### config.mk
export PLATFORM = asap7
export DESIGN_NAME = dlfloat_mul_arbiter
export DESIGN_NICKNAME = d
export VERILOG_FILES = /design/src/rtl/dlfloat_mul_arbiter.sv
export SDC_FILE = /design/constraint.sdc
export NUM_CORES = 1
export LEC_CHECK = 0
export ABC_AREA = 1
export BUFFER_PORTS_ARGS = -buffer_cell BUFx2_ASAP7_75t_R
export CAP_MARGIN = 5
export CORE_AREA = 1.5 1.5 12.1 12.3
export CORNER = BC
export DETAILED_ROUTE_END_ITERATION = 10
export DIE_AREA = 0 0 13.6 13.8
export PLACE_DENSITY = 0.82
export SYNTH_ARGS = -nofsm -noshare
export SYNTH_HDL_FRONTEND = slang
export SYNTH_SLANG_ARGS = --single-unit
export TNS_END_PERCENT = 30
### constraint.sdc
# times in ps, capacitances in fF
create_clock -name clk -period 505 [get_ports clk]
set_input_delay 101 -clock clk [delete_from_list [all_inputs] [get_ports clk]]
set_output_delay 101 -clock clk [all_outputs]
set_load 10 [all_outputs]
### src/rtl/dlfloat_mul_arbiter.sv
// dlfloat_mul_arbiter
//   Shares one combinational DLFloat16 multiplier between NREQ requesters.
//   A round-robin arbiter picks a requester while idle, its operands are
//   registered onto mul_a/mul_b, the product on mul_sum is captured after
//   MUL_LAT cycles and handed back over a per-requester valid/ready pair.
//   No floating-point math happens here; mul_sum is passed through verbatim.
//
// Ports
//   clk, rst_n              clock (rising edge), async active-low reset
//   req_valid/req_ready     per-requester operand handshake (ready one-hot)
//   req_a/req_b             packed operands, requester i at [16i+15:16i]
//   resp_valid/resp_ready   per-requester result handshake (valid one-hot)
//   resp_data/resp_id       captured product and owning requester index
//   mul_a/mul_b/mul_sum     registered operands to / result from the multiplier
//   busy                    high while an operation is in flight
//   ops_done                wrapping count of completed response handshakes
module dlfloat_mul_arbiter #(
  parameter int NREQ    = 2,
  parameter int MUL_LAT = 1,
  parameter int IDW     = 3
) (
  input  logic                 clk,
  input  logic                 rst_n,
  input  logic [NREQ-1:0]      req_valid,
  output logic [NREQ-1:0]      req_ready,
  input  logic [16*NREQ-1:0]   req_a,
  input  logic [16*NREQ-1:0]   req_b,
  output logic [NREQ-1:0]      resp_valid,
  input  logic [NREQ-1:0]      resp_ready,
  output logic [15:0]          resp_data,
  output logic [IDW-1:0]       resp_id,
  output logic [15:0]          mul_a,
  output logic [15:0]          mul_b,
  input  logic [15:0]          mul_sum,
  output logic                 busy,
  output logic [15:0]          ops_done
);

  localparam int LW = $clog2(MUL_LAT + 1);

  typedef enum logic [1:0] {IDLE, EXEC, RESP} state_e;

  state_e              state_q, state_d;
  logic [IDW-1:0]      last_grant;
  logic [LW-1:0]       lat_cnt;
  logic [15:0]         ops_done_q;

  logic [2*NREQ-1:0]   vld_dbl;
  logic [NREQ-1:0]     vld_rot;
  logic                gnt_found;
  logic [IDW-1:0]      gnt_idx;
  logic [15:0]         sel_a, sel_b;
  logic                req_hs, resp_hs, cap;

  // Stage: round-robin arbitration (search starts just after last_grant)
  always_comb begin
    // Doubling the vector lets a plain shift perform the modulo rotation.
    vld_dbl   = {req_valid, req_valid};
    vld_rot   = NREQ'(vld_dbl >> (last_grant + IDW'(1)));
    gnt_found = 1'b0;
    gnt_idx   = '0;
    for (int j = 0; j < NREQ; j++) begin
      if (!gnt_found && vld_rot[j]) begin
        gnt_found = 1'b1;
        gnt_idx   = IDW'((int'(last_grant) + 1 + j) % NREQ);
      end
    end
  end

  always_comb begin
    sel_a = '0;
    sel_b = '0;
    for (int j = 0; j < NREQ; j++) begin
      if (gnt_idx == IDW'(j)) begin
        sel_a = req_a[16*j +: 16];
        sel_b = req_b[16*j +: 16];
      end
    end
  end

  assign req_hs     = (state_q == IDLE) && gnt_found;
  // rst_n gating keeps req_ready low while reset is held, even with requests pending.
  assign req_ready  = (rst_n && req_hs) ? (NREQ'(1) << gnt_idx) : '0;
  assign resp_valid = (state_q == RESP) ? (NREQ'(1) << resp_id) : '0;
  assign resp_hs    = (state_q == RESP) && |(resp_ready & resp_valid);
  assign cap        = (state_q == EXEC) && (lat_cnt == LW'(1));
  assign busy       = (state_q != IDLE);
  assign ops_done   = ops_done_q;

  always_comb begin
    state_d = state_q;
    unique case (state_q)
      IDLE:    if (req_hs)  state_d = EXEC;
      EXEC:    if (cap)     state_d = RESP;
      RESP:    if (resp_hs) state_d = IDLE;
      default:              state_d = IDLE;
    endcase
  end

  // Stage: control registers
  always_ff @(posedge clk or negedge rst_n) begin
    if (!rst_n) begin
      state_q    <= IDLE;
      last_grant <= IDW'(NREQ - 1);
      lat_cnt    <= '0;
      ops_done_q <= '0;
    end else begin
      state_q <= state_d;
      if (req_hs) begin
        last_grant <= gnt_idx;
        lat_cnt    <= LW'(MUL_LAT);
      end else if (state_q == EXEC) begin
        lat_cnt <= lat_cnt - LW'(1);
      end
      if (resp_hs) ops_done_q <= ops_done_q + 16'd1;
    end
  end

  // Stage: operand and result registers
  always_ff @(posedge clk or negedge rst_n) begin
    if (!rst_n) begin
      mul_a     <= '0;
      mul_b     <= '0;
      resp_id   <= '0;
      resp_data <= '0;
    end else begin
      if (req_hs) begin
        mul_a   <= sel_a;
        mul_b   <= sel_b;
        resp_id <= gnt_idx;
      end
      // Sampled only on the last EXEC cycle so earlier multiplier glitches are ignored.
      if (cap) resp_data <= mul_sum;
    end
  end

endmodule
=== Yosys cells after proc, flatten, opt, wreduce, memory -nomap -nowiden ===
Index checks and enable logic that the tools add are counted.
Widths: inputs -> output; s select.

* Register bits after elaboration: 73
* Bits of input ports: 86
* Output and inout bits: 72
* Logic and storage cells: 53

* $add $sub $neg: 5
* Equal/unequal tests: 6
* Shift-type cells: 3
* Multiplexer cells: 16
* Bitwise logic cells: 3
* Reduce and logical (&&, ||, !) cells: 12

{| class="wikitable"
|+ Operators with widths
! cell !! number
|-
| $mux 16 || 4
|-
| $add 16x1->16 const B || 1
|-
| $mux 2 || 5
|-
| $mux 3 || 2
|-
| $ne 2x2->1 const B || 3
|-
| $pmux 2 s3 || 1
|-
| $shl 1x3->2 const A || 2
|-
| $logic_and 1x1->1 || 5
|-
| $mux 1 || 4
|-
| $reduce_bool 2->1 || 2
|-
| $shr 4x3->2 || 1
|-
| $add 3x1->3 const B || 1
|-
| $eq 3x1->1 const B || 1
|-
| $logic_not 3->1 || 1
|-
| $reduce_and 3->1 || 1
|-
| $add 1x1->1 const B || 2
|-
| $and 1x1->1 const A || 2
|-
| $and 2x2->2 || 1
|-
| $eq 2x1->1 const B || 1
|-
| $eq 2x2->1 const B || 1
|-
| $logic_not 2->1 || 1
|-
| $reduce_or 2->1 || 1
|-
| $logic_not 1->1 || 1
|-
| $sub 1x1->1 const B || 1
|}

=== Longest topological paths before layout ===
* Word-level depth: 9
* Depth in mapped cells: 7

=== Least setup slack after synthesis ===
OpenSTA, ideal clock, no wires.

* Path type: input to output
* Start point: input req_valid[1]
* End point: output req_ready[1]
* Data arrival time: 199.5 ps
* Required time: 404.0 ps
* Slack: 204.5 ps
* Cell stages on the path: 5
* Buffers on the path: 1
* Cell sequence: INVx1 AO21x1 BUFx2 NOR2x1 AND2x2

* Word-level cells in the longest chain between the ends: 8
* Elaborated cells between the ends (all ways): 11
* Those cells by class: 2 x shift; 5 x mux; 4 x reduce/logical

{| class="wikitable"
|+ Ends and longest elaborated chain
! what !! RTL line !! RTL
|-
| from (decl) || 24 || <nowiki>input logic [NREQ-1:0] req_valid,</nowiki>
|-
| $shr 4x3->2 * || 59 || <nowiki>vld_rot = NREQ'(vld_dbl >> (last_grant + IDW'(1)));</nowiki>
|-
| $mux 1 || 63 || <nowiki>if (!gnt_found && vld_rot[j]) begin</nowiki>
|-
| $logic_not 1->1 || 63 ||
|-
| $logic_and 1x1->1 || 63 ||
|-
| $mux 1 || 63 ||
|-
| $logic_and 1x1->1 || 81 || <nowiki>assign req_hs = (state_q == IDLE) && gnt_found;</nowiki>
|-
| $logic_and 1x1->1 || 83 || <nowiki>assign req_ready = (rst_n && req_hs) ? (NREQ'(1) << gnt_idx) : '0;</nowiki>
|-
| $mux 2 * || 83 ||
|-
| to (decl) || 25 || <nowiki>output logic [NREQ-1:0] req_ready,</nowiki>
|}

Every way passes the cells marked *; elsewhere a longest branch is shown, timed or not.

=== Final worst setup path ===
* Start point: register last_grant[0]
* End point: output req_ready[1]

* Word-level cells in the longest chain between the ends: 9
* Elaborated cells between the ends (all ways): 16
* Those cells by class: 3 x add/sub; 2 x shift; 5 x mux; 2 x bitwise; 4 x reduce/logical

{| class="wikitable"
|+ Ends and longest elaborated chain
! what !! RTL line !! RTL
|-
| from (decl) || 44 || <nowiki>logic [IDW-1:0] last_grant;</nowiki>
|-
| from (signal assigned) || 104 || <nowiki>last_grant <= IDW'(NREQ - 1);</nowiki>
|-
| from (signal assigned) || 110 || <nowiki>last_grant <= gnt_idx;</nowiki>
|-
| $add 3x1->3 || 59 ||
|-
| $shr 4x3->2 || 59 ||
|-
| $mux 1 || 63 ||
|-
| $logic_not 1->1 || 63 ||
|-
| $logic_and 1x1->1 || 63 ||
|-
| $mux 1 || 63 ||
|-
| $logic_and 1x1->1 || 81 ||
|-
| $logic_and 1x1->1 || 83 ||
|-
| $mux 2 * || 83 ||
|}

Marks and branches as above.

==> results.py <==
metrics = {
    "clock_network": {
        "htreeDepth": 3,
        "clock_sinks": 69,
        "cts-root-buf": "BUFx2",
        "cts_buffers": 9,
        "post_cts_resize_count": 0,
        "clk_pin_slew_ps": 24,
        "cts_tree": "built",
        "cts_setup_buffers": 0,
        "cts_buffer_depth": 2,
        "insertion_delay_ps": 46,
        "cts-hold-fix-buffers": 0,
    },
    "power_and_ir_drop": {
        "sw_frac_of_total": 0.5007,
        "max-vdd-ir-drop_mv": 8.599,
        "power_leakage_nw": 33.12,
        "p_int_w": 0.0006831,
        "power_density_nw_per_um2": 19230,
        "pwr-share-comb": 0.611,
        "p_sw_w": 0.0006849,
        "clockPowerShare": 0.101,
        "pwr-share-seq": 0.289,
    },
    "global_route": {
        "grt_pass1_wl_mm": 2.162,
        "grt_start_max_net_pins": 70,
        "grt_pass1_vias": 4176,
        "grt_overflow": 0,
        "grt_usage": 0.08882,
    },
    "worst_setup_path": {
        "path_max_fanout": 33,
        "crit_arrival_ps": 303,
        "r2r_start": "last_grant[0]",
        "r2r_cells": 5,
        "crit_required_ps": 404,
        "crit_path_end": "req_ready[1]",
        "cp-start-kind": "flip-flop",
        "end_kind": "primary output",
        "r2r-end": "mul_a[1]",
        "rrSetupSlack_ps": 261,
        "crit_start": "last_grant[0]",
        "critical_path_class": "reg2out",
    },
    "yosys": {
        "netlist_instances": 380,
        "synth_top_area_cell": "DFFASRHQNx1",
        "syn_avg_cell_area_sq_um": 0.1450,
        "yosysWarnings": 1,
        "synth_seq_cells": 69,
        "synth_top_area_frac": 0.4749,
        "seq_area_frac_synth": 0.4749,
        "synth_top_flop_cell": "DFFASRHQNx1",
        "yosysUniqueCellTypes": 30,
        "synthArstFlopShare": 1.000,
        "synth_area_sq_um": 55.08,
        "yosysMostFrequentCell": "INVx1",
        "synth_common_cells": "INVx1, DFFASRHQNx1, AO21x1",
        "synthTopCellsByArea": "DFFASRHQNx1, AO21x1, OA22x2",
    },
    "sta": {
        "finalCritPeriodShare": 0.8007,
        "setup_tns_ps": 0,
        "rsz0062_at_grt": "no",
        "finClkSkew_ps": 3.152,
        "fmax_ghz": 2.473,
        "hold_viol_final": 0,
        "slew_violations": 0,
        "fin_hold_ws_ps": 43.99,
        "slew_headroom": 0.4288,
        "fin_crit_ps": 404.4,
        "worst_pin_slew_ps": 182.8,
        "setup_viol": 0,
    },
    "route": {
        "final_antenna_net_count": 0,
        "wire_per_inst_microns": 2.080,
        "drc": 0,
        "wl_m3_microns": 616,
        "firstDrtPassIters": 4,
        "wl_mm": 1.404,
        "wl_m2_microns": 484,
        "wl_m4_microns": 204,
        "vias": 4411,
        "first_iter_violations": 170,
        "vias_per_cell": 6.535,
    },
    "place": {
        "dp_hpwl_mm": 1.061,
        "postPlaceCellArea_sq_um": 69.59,
        "place_congestion": 0.5514,
        "io_buffers": 155,
    },
    "job": {
        "drv_cap": 0,
    },
    "die": {
        "ios": 158,
        "die_y_microns": 13.80,
        "die-area_sq_um": 187.7,
        "coreArea_sq_um": 111.5,
        "die_width_microns": 13.60,
        "rows": 39,
        "start_util": 0.4942,
    },
    "status": {
        "status": "finished clean",
    },
    "final_layout": {
        "insertedDiodeCount": 0,
        "areaGrowthSynthToFinish_pct": 29.17,
        "nNetsFinal": 679,
        "drive_gt1_frac": 0.4405,
        "final_cell_area_sq_um": 71.15,
    },
    "worst_hold_path": {
        "hold_path_class": "reg2reg",
    },
}
## power groups by stage
stage | clock network (W) | registers (W) | logic [W]
after floorplan | 0 | 0.000384 | 0.000716
after global placement | 0 | 0.000400 | 0.000827
after detailed placement | 0 | 0.000402 | 0.000834
after CTS | 0.000139 | 0.000396 | 0.000836
after global routing | 0.000146 | 0.000400 | 0.000859
final | 0.000138 | 0.000395 | 0.000835
## cells in the final DEF, fill, tap and decap left out, drive strengths merged
cell type  count
AND2           5
AND3          22
AND4           1
AO21          58
AOI21          1
AOI22          1
BUF          174
DFFASRHQN     69
INV           77
NAND2         12
NAND3          8
NOR2          17
NOR3           2
OA21           1
OA211         32
OA22          32
OAI21          3
TIEHI         69
TIELO          2
XOR2          11
## metal layers
| layer | vias to the layer above | track usage |
|---|---|---|
| M1 | 1618 | - |
| M2 | 2311 | 0.1962 |
| M3 | 383 | 0.1586 |
| M4 | 97 | 0.04208 |
| M5 | 2 | 0.04553 |
| M6 | 0 | 0 |
| M7 | - | 0 |
## stage by stage
stage	util	cells	power [W]	setup WS, ps
2_1_floorplan	-	449	0.001100	204.5
3_3_place_gp	0.6244	660	0.001226	140.2
3_5_place_dp	0.6244	660	0.001236	133.0
4_1_cts	0.6384	675	0.001370	104.3
5_1_grt	0.6384	675	0.001405	88.72
6_report	0.6384	675	0.001368	100.6
## final cells by class
cell class	count	area [sq um]
Clock buffer	15	1.560
Fill cell	624	40.30
Inverter	77	3.470
Multi-Input combinational cell	206	22.93
Sequential cell	69	26.16
Tap cell	78	2.274
Tie cell	71	3.106
Timing Repair Buffer	159	11.65
## worst min-delay path by stage
| stage | from | endpoint | slack, ps | cells after the start |
|---|---|---|---|---|
| 6_report | ops_done[11] | ops_done[11] | 44 | 1 |
| 5_1_grt | ops_done[7] | ops_done[7] | 46 | 1 |
| 4_1_cts | ops_done[11] | ops_done[11] | 44 | 1 |
| 3_5_place_dp | ops_done[11] | ops_done[11] | 44 | 1 |
| 3_3_place_gp | ops_done[7] | ops_done[7] | 42 | 1 |
| 2_1_floorplan | ops_done[7] | ops_done[7] | 41 | 1 |
## sequential cells by signal, indices dropped and copies added (netlist names)
register and count:
state_q 2, mul_b 16, last_grant 1, resp_id 1, ops_done 16, resp_data 16
mul_a 16, lat_cnt 1
## critical path, stage by stage, from the launching register on
cell and delay, ps:
DFFASRHQNx1 104, INVx1 27, AO21x1 19, BUFx3 35, NOR2x1 21, AND2x2 20, BUFx2 24
## cell families after synthesis
family | after synthesis | synth area share
other | 2 | 0.001588
buffers and inverters | 103 | 0.1072
AND/OR/NAND/NOR | 67 | 0.1263
AO/OA/AOI/OAI | 128 | 0.2578
flip-flops | 69 | 0.4749
XOR/XNOR | 11 | 0.03229
No activity file was read; power rests on OpenSTA's default activity.
